[src/rtl/rps_match_sequencer_if.sv]
// Player/core-facing signal bundle of the stone-paper-scissors match sequencer.
// master = the sequencer itself, slave = the player switches plus the game core.
interface rps_match_sequencer_if #(
    parameter int unsigned SCORE_W = 3
);
    logic               go;
    logic               mode;
    logic [1:0]         p1_sel;
    logic [1:0]         p2_sel;
    logic [1:0]         winner;
    logic               start;
    logic [1:0]         p1_move;
    logic [1:0]         p2_move;
    logic [SCORE_W-1:0] p1_score;
    logic [SCORE_W-1:0] p2_score;
    logic [3:0]         round_cnt;
    logic               match_over;
    logic [1:0]         match_winner;
    logic               err;
    logic [2:0]         seq_state;

    modport master (
        input  go, mode, p1_sel, p2_sel, winner,
        output start, p1_move, p2_move, p1_score, p2_score, round_cnt,
               match_over, match_winner, err, seq_state
    );

    modport slave (
        output go, mode, p1_sel, p2_sel, winner,
        input  start, p1_move, p2_move, p1_score, p2_score, round_cnt,
               match_over, match_winner, err, seq_state
    );
endinterface

[src/rtl/rps_match_sequencer.sv]
// Initiator side of the stone-paper-scissors core: turns player commits into round strobes,
// scores best-of-N matches and supplies an LFSR computer move in mode 1.
module rps_match_sequencer #(
    parameter int unsigned ROUNDS_TO_WIN = 2,
    parameter int unsigned RESULT_LAT    = 2,
    parameter int unsigned SCORE_W       = 3,
    parameter logic [7:0]  LFSR_SEED     = 8'hA5
) (
    input  logic                  clk,
    input  logic                  reset,
    rps_match_sequencer_if.master bus
);
    localparam int unsigned CNT_W = (RESULT_LAT > 1) ? $clog2(RESULT_LAT) : 1;

    typedef enum logic [2:0] {
        IDLE  = 3'd0,
        ISSUE = 3'd1,
        WAIT  = 3'd2,
        SCORE = 3'd3,
        DONE  = 3'd4
    } state_e;

    state_e             state_q;
    logic               go_q;
    logic               arm_q;
    logic [7:0]         lfsr_q;
    logic [7:0]         lfsr_d;
    logic               mode_q;
    logic [CNT_W-1:0]   wcnt_q;
    logic [1:0]         winner_q;
    logic               start_q;
    logic [1:0]         p1_move_q;
    logic [1:0]         p2_move_q;
    logic [SCORE_W-1:0] p1_score_q;
    logic [SCORE_W-1:0] p2_score_q;
    logic [SCORE_W-1:0] p1_score_d;
    logic [SCORE_W-1:0] p2_score_d;
    logic [3:0]         round_q;
    logic               over_q;
    logic [1:0]         mwin_q;
    logic               err_q;

    logic               go_rise;
    logic               mode_d;
    logic               sel_bad;
    logic [1:0]         cpu_move;

    always_comb begin
        // arm_q blocks a go that is already high when reset releases from counting as an edge
        go_rise    = bus.go & ~go_q & arm_q;
        lfsr_d     = {lfsr_q[6:0], lfsr_q[7] ^ lfsr_q[5] ^ lfsr_q[4] ^ lfsr_q[3]};
        cpu_move   = (lfsr_q[1:0] == 2'b11) ? 2'b00 : lfsr_q[1:0];
        mode_d     = (round_q == 4'd0) ? bus.mode : mode_q;
        sel_bad    = (bus.p1_sel == 2'b11) || (!mode_d && (bus.p2_sel == 2'b11));
        p1_score_d = p1_score_q + SCORE_W'(winner_q == 2'b01);
        p2_score_d = p2_score_q + SCORE_W'(winner_q == 2'b10);
    end

    always_ff @(posedge clk or negedge reset) begin
        if (!reset) begin
            state_q    <= IDLE;
            go_q       <= 1'b0;
            arm_q      <= 1'b0;
            lfsr_q     <= LFSR_SEED;
            mode_q     <= 1'b0;
            wcnt_q     <= '0;
            winner_q   <= '0;
            start_q    <= 1'b0;
            p1_move_q  <= '0;
            p2_move_q  <= '0;
            p1_score_q <= '0;
            p2_score_q <= '0;
            round_q    <= '0;
            over_q     <= 1'b0;
            mwin_q     <= '0;
            err_q      <= 1'b0;
        end else begin
            go_q    <= bus.go;
            arm_q   <= arm_q | ~bus.go;
            lfsr_q  <= lfsr_d;
            start_q <= 1'b0;
            err_q   <= 1'b0;
            case (state_q)
                IDLE: begin
                    if (go_rise) begin
                        if (round_q == 4'd0) mode_q <= bus.mode;
                        if (sel_bad) begin
                            err_q <= 1'b1;
                        end else begin
                            p1_move_q <= bus.p1_sel;
                            p2_move_q <= mode_d ? cpu_move : bus.p2_sel;
                            start_q   <= 1'b1;
                            state_q   <= ISSUE;
                        end
                    end
                end
                ISSUE: begin
                    wcnt_q  <= CNT_W'(RESULT_LAT - 1);
                    state_q <= WAIT;
                end
                WAIT: begin
                    if (wcnt_q == '0) begin
                        winner_q <= bus.winner;
                        state_q  <= SCORE;
                    end else begin
                        wcnt_q <= wcnt_q - CNT_W'(1);
                    end
                end
                SCORE: begin
                    p1_score_q <= p1_score_d;
                    p2_score_q <= p2_score_d;
                    err_q      <= (winner_q == 2'b11);
                    if (round_q != 4'hF) round_q <= round_q + 4'd1;
                    if (p1_score_d == SCORE_W'(ROUNDS_TO_WIN)) begin
                        over_q  <= 1'b1;
                        mwin_q  <= 2'b01;
                        state_q <= DONE;
                    end else if (p2_score_d == SCORE_W'(ROUNDS_TO_WIN)) begin
                        over_q  <= 1'b1;
                        mwin_q  <= 2'b10;
                        state_q <= DONE;
                    end else begin
                        state_q <= IDLE;
                    end
                end
                DONE: begin
                    if (go_rise) begin
                        p1_score_q <= '0;
                        p2_score_q <= '0;
                        round_q    <= '0;
                        over_q     <= 1'b0;
                        mwin_q     <= '0;
                        state_q    <= IDLE;
                    end
                end
                default: state_q <= IDLE;
            endcase
        end
    end

    assign bus.start        = start_q;
    assign bus.p1_move      = p1_move_q;
    assign bus.p2_move      = p2_move_q;
    assign bus.p1_score     = p1_score_q;
    assign bus.p2_score     = p2_score_q;
    assign bus.round_cnt    = round_q;
    assign bus.match_over   = over_q;
    assign bus.match_winner = mwin_q;
    assign bus.err          = err_q;
    assign bus.seq_state    = 3'(state_q);
endmodule

[src/flat_wrapper.sv]
// flat-port wrapper written by rule: the top's interface ports become plain ports
module rps_match_sequencer_flat 
#(
    parameter int unsigned ROUNDS_TO_WIN = 2,
    parameter int unsigned RESULT_LAT    = 2,
    parameter int unsigned SCORE_W       = 3,
    parameter logic [7:0]  LFSR_SEED     = 8'hA5
)
  (clk, reset, bus_go, bus_mode, bus_p1_sel, bus_p2_sel, bus_winner, bus_start, bus_p1_move, bus_p2_move, bus_p1_score, bus_p2_score, bus_round_cnt, bus_match_over, bus_match_winner, bus_err, bus_seq_state);
  rps_match_sequencer_if #(.SCORE_W(SCORE_W)) bus_i ();
  input  logic clk;
  input  logic reset;
  input wire logic [$bits(bus_i.go)-1:0] bus_go;
  input wire logic [$bits(bus_i.mode)-1:0] bus_mode;
  input wire logic [$bits(bus_i.p1_sel)-1:0] bus_p1_sel;
  input wire logic [$bits(bus_i.p2_sel)-1:0] bus_p2_sel;
  input wire logic [$bits(bus_i.winner)-1:0] bus_winner;
  output wire logic [$bits(bus_i.start)-1:0] bus_start;
  output wire logic [$bits(bus_i.p1_move)-1:0] bus_p1_move;
  output wire logic [$bits(bus_i.p2_move)-1:0] bus_p2_move;
  output wire logic [$bits(bus_i.p1_score)-1:0] bus_p1_score;
  output wire logic [$bits(bus_i.p2_score)-1:0] bus_p2_score;
  output wire logic [$bits(bus_i.round_cnt)-1:0] bus_round_cnt;
  output wire logic [$bits(bus_i.match_over)-1:0] bus_match_over;
  output wire logic [$bits(bus_i.match_winner)-1:0] bus_match_winner;
  output wire logic [$bits(bus_i.err)-1:0] bus_err;
  output wire logic [$bits(bus_i.seq_state)-1:0] bus_seq_state;
  assign bus_i.go = bus_go;
  assign bus_i.mode = bus_mode;
  assign bus_i.p1_sel = bus_p1_sel;
  assign bus_i.p2_sel = bus_p2_sel;
  assign bus_i.winner = bus_winner;
  assign bus_start = bus_i.start;
  assign bus_p1_move = bus_i.p1_move;
  assign bus_p2_move = bus_i.p2_move;
  assign bus_p1_score = bus_i.p1_score;
  assign bus_p2_score = bus_i.p2_score;
  assign bus_round_cnt = bus_i.round_cnt;
  assign bus_match_over = bus_i.match_over;
  assign bus_match_winner = bus_i.match_winner;
  assign bus_err = bus_i.err;
  assign bus_seq_state = bus_i.seq_state;
  rps_match_sequencer #(.ROUNDS_TO_WIN(ROUNDS_TO_WIN), .RESULT_LAT(RESULT_LAT), .SCORE_W(SCORE_W), .LFSR_SEED(LFSR_SEED)) u_core (.clk(clk), .reset(reset), .bus(bus_i));
endmodule
[config.mk]
export PLATFORM = asap7
export DESIGN_NAME = rps_match_sequencer_flat
export DESIGN_NICKNAME = d
export VERILOG_FILES = /design/src/rtl/rps_match_sequencer_if.sv /design/src/rtl/rps_match_sequencer.sv /design/src/flat_wrapper.sv
export SDC_FILE = /design/constraint.sdc
export NUM_CORES = 1
export LEC_CHECK = 0
export BUFFER_PORTS_ARGS = -buffer_cell BUFx2_ASAP7_75t_R
export CAP_MARGIN = 20
export CORE_UTILIZATION = 56
export CORNER = TC
export CTS_CLUSTER_SIZE = 25
export DETAILED_ROUTE_END_ITERATION = 6
export GPL_ROUTABILITY_DRIVEN = 0
export PLACE_DENSITY = 0.86
export SYNTH_ARGS = -nofsm -noshare
export SYNTH_HDL_FRONTEND = slang
export SYNTH_SLANG_ARGS = --single-unit
[constraint.sdc]
# times in ps, capacitances in fF
create_clock -name clk -period 290 [get_ports clk]
set_input_delay 0 -clock clk [delete_from_list [all_inputs] [get_ports clk]]
set_output_delay 0 -clock clk [all_outputs]
set_load 1 [all_outputs]
* Yosys cells after proc, flatten, opt, wreduce, memory -nomap -nowiden *
Index checks and enable logic that the tools add are counted.

word-level totals
  register bits = 36
  bits of input ports = 10
  output and inout bits = 22
  logic and storage cells = 94

cells by class
  add/sub/neg operators = 4
  equality and inequality tests = 19
  multiplexer cells = 31
  bitwise logic cells = 10
  reduce and logical (&&, ||, !) cells = 14

operators by type and width
  operator             number
  $mux 3               6
  $pmux 3 s5           1
  $eq 3x2->1 const B   4
  $pmux 3 s2           2
  $eq 2x2->1 const B   5
  $mux 1               10
  $mux 2               5
  $reduce_and 3->1     3
  $mux 4               2
  $pmux 4 s2           1
  $add 3x1->3          2
  $ne 2x1->1 const B   3
  $pmux 1 s2           3
  $reduce_and 2->1     3
  $add 4x1->4 const B  1
  $logic_not 4->1      1
  $ne 2x2->1 const B   2
  $ne 4x4->1 const B   1
  $not 1->1            4
  $pmux 2 s2           1
  $reduce_and 4->1     1
  $reduce_bool 2->1    2
  $eq 3x1->1 const B   1
  $eq 3x3->1 const B   1
  other kinds (10)     13

* Depth between registers and ports, before layout *
  word-level depth = 8
  gate-level depth with buffers = 6
  mapped depth without buffers = 5

* Worst setup path after synthesis *
OpenSTA, ideal clock, no wires.

  path type = reg-to-reg
  start point = reg u_core.round_q[0], in the netlist u_core.bus.round_cnt[0]
  end point = reg u_core.p2_move_q[0], in the netlist u_core.bus.p2_move[0]
  setup time = 24.6 ps
  arrival = 227.0 ps
  data required time = 265.4 ps
  setup slack = 38.3 ps
  stages on the path, launching flop included = 6
  buffers on the path = 0
  period minus slack after synthesis = 251.7 ps
  cell sequence = DFFASRHQNx1 > AND4x1 > NOR2x1 > OR4x1 > OA211x2 > AOI21x1

on the way
  word-level cells in the longest chain between the ends = 7
  elaborated cells on any way between the ends = 8
  classes of those cells = mux: 2; bitwise: 1; reduce/logical: 5

RTL lines
  what                               line                        text
  start: declaration                 rps_match_sequencer.sv:38   logic [3:0] round_q;
  start signal: assignment           rps_match_sequencer.sv:113  if (round_q != 4'hF) round_q <= round_q + 4'd1;
  $logic_not 4->1 (*)                rps_match_sequencer.sv:53   mode_d = (round_q == 4'd0) ? bus.mode : mode_q;
  $mux 1 (*)                         rps_match_sequencer.sv:53
  $logic_not 1->1                    rps_match_sequencer.sv:54   sel_bad = (bus.p1_sel == 2'b11) || (!mode_d && (bus.p2_sel == 2'b11));
  $logic_and 1x1->1                  rps_match_sequencer.sv:54
  $logic_or 1x1->1                   rps_match_sequencer.sv:54
  $not 1->1 (no source line)         --
  $reduce_and 3->1 (no source line)  --
  end signal: assignment             rps_match_sequencer.sv:91   p2_move_q <= mode_d ? cpu_move : bus.p2_sel;
  end: declaration                   rps_match_sequencer.sv:33   logic [1:0] p2_move_q;

Mark *: on every way between the ends. The rest lies on a longest branch, timed or not.
A chain may end at the register's enable or synchronous reset.

* Worst setup path in the final report *
  start point = reg u_core.state_q[0], in the netlist u_core.bus.seq_state[0]
  end point = reg u_core.p2_score_q[1], in the netlist u_core.bus.p2_score[1]

on the way
  word-level cells in the longest chain between the ends = 3
  elaborated cells on any way between the ends = 6
  classes of those cells = eq/ne: 3; mux: 1; reduce/logical: 2

RTL lines
  what                                                                     line                        text
  start: declaration                                                       rps_match_sequencer.sv:23   state_e state_q;
  start signal: assignment                                                 rps_match_sequencer.sv:61   state_q <= IDLE;
  start signal: assignment                                                 rps_match_sequencer.sv:93   state_q <= ISSUE;
  start signal: assignment                                                 rps_match_sequencer.sv:99   state_q <= WAIT;
  $eq 3x3->1 / $eq 3x2->1 (equally long branches)                          rps_match_sequencer.sv:83   case (state_q)
  $ne 2x1->1 (no source line) / $reduce_bool 2->1 (equally long branches)  --
  $reduce_and 2->1 (no source line)                                        --
  end signal: assignment                                                   rps_match_sequencer.sv:111  p2_score_q <= p2_score_d;
  end: declaration                                                         rps_match_sequencer.sv:35   logic [SCORE_W-1:0] p2_score_q;

Several ways; a longest one is shown, not always the timed one.

==> flow_summary_export.csv <==
group,metric,value,unit
critical_path,cp_common_cell,"OA21x2",
layout,final_cells,329,
detailed_routing,via_per_inst,5.84,
cts,clock_latency,53,ps
logic_synthesis,yosysTopAreaCell,"DFFASRHQNx1",
cts,cts_resized,0,
grt,overflow,0,
detailed_routing,wire_per_inst,1.36,um
critical_path,crit_type,"flip-flop to flip-flop",
pwr,p_leak,23.3,nW
critical_path,timing.critical_path.cells,"INVx1, AND3x1, OA21x2, OR3x1, OA21x2",
cts,clock_sinks,36,
timing,tightest_slew,139,ps
critical_path,cp.arrival,314,ps
layout,nets,290,
critical_path,cp_data_required_time,327,ps
detailed_routing,ant_nets,0,
floorplanning,chipWidth,8.79,um
status,outcome,"finished, final reports clean",
cts,cts_hold_buf,25,
timing,relSlewSlack,56.7,%
detailed_routing,drc,0,
critical_path,cp_slowest_stage_delay,88,ps
cts,cts_setup_buffers,0,
layout,final_cell_area,33.8,um2
floorplanning,dieHeight,8.79,um
logic_synthesis,synth.area.top_cells,"DFFASRHQNx1 (53%), INVx1 (6.6%), AO21x1 (4.1%)",
cts,numCtsBuffers,5,
timing,fin_crit_sh,95.6,%
placement,dpl_cell_area,31.2,um2
timing,clock_skew,4.88,ps
layout,n_antenna_cell,0,
timing,hold_violations,0,
logic_synthesis,avgSynthCellArea,0.144,um2
cts,htreeDepth,2,
detailed_routing,wl_m3,223,um
pwr,p_per_area,16400,nW/um2
grt,grt_pass1_vias,1790,
timing,setup_tns,0,ps
placement,dp_cells,296,
logic_synthesis,yosys_warnings,1,
placement,place_ws,23.4,ps
layout,n_fill_cell,228,
critical_path,worst_setup_path_end_kind,"flip-flop",
cts,clk_pin_slew,35,ps
flow_run,maxCapViolations,0,
cts,cts_tree,"built",
placement,hpwl,331,um
grt,grt_pass1_wl,774,um
logic_synthesis,seq_area_frac_synth,52.8,%
logic_synthesis,synth.top_cells.by_count,"INVx1 (39), DFFASRHQNx1 (36), AO21x1 (12)",
timing,final_max_slew_viol_count,0,
timing,setup_viol,0,
cts,cts_buffer_depth,2,
pwr,irDropWorstVdd,3.56,mV
min_path,hp-class,"input port to flip-flop",
critical_path,path_max_fanout,14,
detailed_routing,via_count,1922,
grt,track_usage,7.86,%
logic_synthesis,synthCells,179,
logic_synthesis,async_flop_share,100,%
detailed_routing,routed_wl,449,um
logic_synthesis,ys.flop_type,"DFFASRHQNx1",
logic_synthesis,yosysMostFrequentCell,"INVx1",
layout,fin_util,77.3,%
critical_path,startpoint_type,"flip-flop",
floorplanning,core.rowCount,24,
layout,syn2layout_area_growth,30.8,%
critical_path,cpMaxStageDelayCell,"DFFASRHQNx1",
logic_synthesis,syn_area,25.8,um2
detailed_routing,route.m4.wl,52,um
floorplanning,core_area,43.7,um2
detailed_routing,dr.pass1.iters,2,
timing,max_freq,3610,MHz
logic_synthesis,synth_top_area_share,52.8,%
placement,portBuffers,31,
logic_synthesis,yosys.cell_types.count,29,
detailed_routing,wl_m2,158,um
timing,fin_ws,12.8,ps
min_path,min_from,"bus_p1_sel[1]",
grt,grt_max_degree,33,
logic_synthesis,synth_seq_cells,36,
critical_path,startpoint,"u_core.bus.seq_state[0]$_DFFE_PN0P_",
floorplanning,fp.dieArea,77.3,um2
floorplanning,io_pins,32,
detailed_routing,drt_iter0_drc,46,
floorplanning,start_util,59.1,%
critical_path,r2r_slack,13,ps
timing,rsz0062_at_grt,"no",
cts,root_buffer,"BUFx2",
timing,period_minus_slack,277,ps
layout,drive_gt1_share,36.3,%
critical_path,r2r_start,"u_core.bus.seq_state[0]$_DFFE_PN0P_",
through the flow:
stage | power (mW) | hold slack [ps]
after floorplan | 0.393 | -26.7
after global placement | 0.457 | 11.1
after detailed placement | 0.460 | 11.4
after CTS | 0.554 | 5.08
after global routing | 0.575 | 5.38
final | 0.553 | 5.23
state kept, by name, summed over array words and instances (netlist names):
register,cells
u_core.bus.p2_score,3
u_core.winner_q,2
u_core.arm_q,1
u_core.lfsr_q,8
u_core.mode_q,1
u_core.go_q,1
u_core.bus.round_cnt,4
u_core.bus.p2_move,2
u_core.bus.start,1
u_core.bus.match_over,1
u_core.bus.err,1
u_core.bus.match_winner,2
u_core.wcnt_q,1
u_core.bus.seq_state,3
u_core.bus.p1_score,3
u_core.bus.p1_move,2
power breakdown:
group          total, mW  switching [mW]  internal, mW
combinational      0.257           0.126         0.132
sequential         0.209          0.0325         0.176
clock             0.0863          0.0512        0.0351
total              0.553           0.209         0.343
critical path, delay by kind of cell (launching register included):
family / cells / cell delay (ps)
compound gates: 2 / 58
buf+inv: 1 / 28
flops: 1 / 88
simple gates: 2 / 87
final cells by class:
class	instances	area (um2)	share of cell area, %
clock buffers	6	0.569	1.68
well taps	48	1.40	4.14
repair buffers	62	4.61	13.6
clock inverters	2	0.160	0.475
tie cells	36	1.57	4.66
multi-input cells	98	10.0	29.6
inverters	41	1.82	5.39
flip-flops and latches	36	13.6	40.4
final timing paths:
kind / cells past startpoint / endpoint
min reg2reg: 1 / u_core.lfsr_q[3]$_DFF_PN0_
max reg2reg: 5 / u_core.bus.p2_score[1]$_DFFE_PN0P_
max: 5 / u_core.bus.p2_score[1]$_DFFE_PN0P_
min in group asynchronous: 6 / u_core.lfsr_q[5]$_DFF_PN1_
min: 5 / u_core.bus.err$_DFF_PN0_
max in group asynchronous: 6 / u_core.bus.round_cnt[2]$_DFFE_PN0P_
cell families (layout without fill, tap and decap cells):
kind of cell           after synthesis  in the layout  synth area share [%]
XOR/XNOR                             4              4                  2.48
AND/OR/NAND/NOR                     55             55                  19.8
AO/OA/AOI/OAI                       39             39                  16.5
flip-flops                          36             36                  52.8
buffers and inverters               44            111                  8.24
other                                1             36                 0.169
per-layer routing:
| metal | GRT usage [%] | part of all wire [%] |
|---|---|---|
| M5 | 3.03 | 3.1 |
| M6 | 0 | 0 |
| M3 | 15.2 | 50 |
| M7 | 0 | 0 |
| M2 | 17.6 | 35 |
| M4 | 2.79 | 12 |
placed cells by master (no fill, tap or decap), drive strengths merged:
cell type,synthesis,routed
AND2,9,9
AND3,6,6
AND4,8,8
AO21,12,12
AO22,1,1
AO221,2,2
AO32,3,3
AOI21,5,5
AOI211,1,1
AOI22,1,1
BUF,3,68
DFFASRHQN,36,36
INV,41,43
NAND2,10,10
NOR2,10,10
OA21,7,7
OA211,6,6
OAI21,1,1
OR2,2,2
OR3,4,4
OR4,4,4
OR5,2,2
TIEHI,1,36
XNOR2,2,2
XOR2,2,2
(Power assumes the default switching activity.)
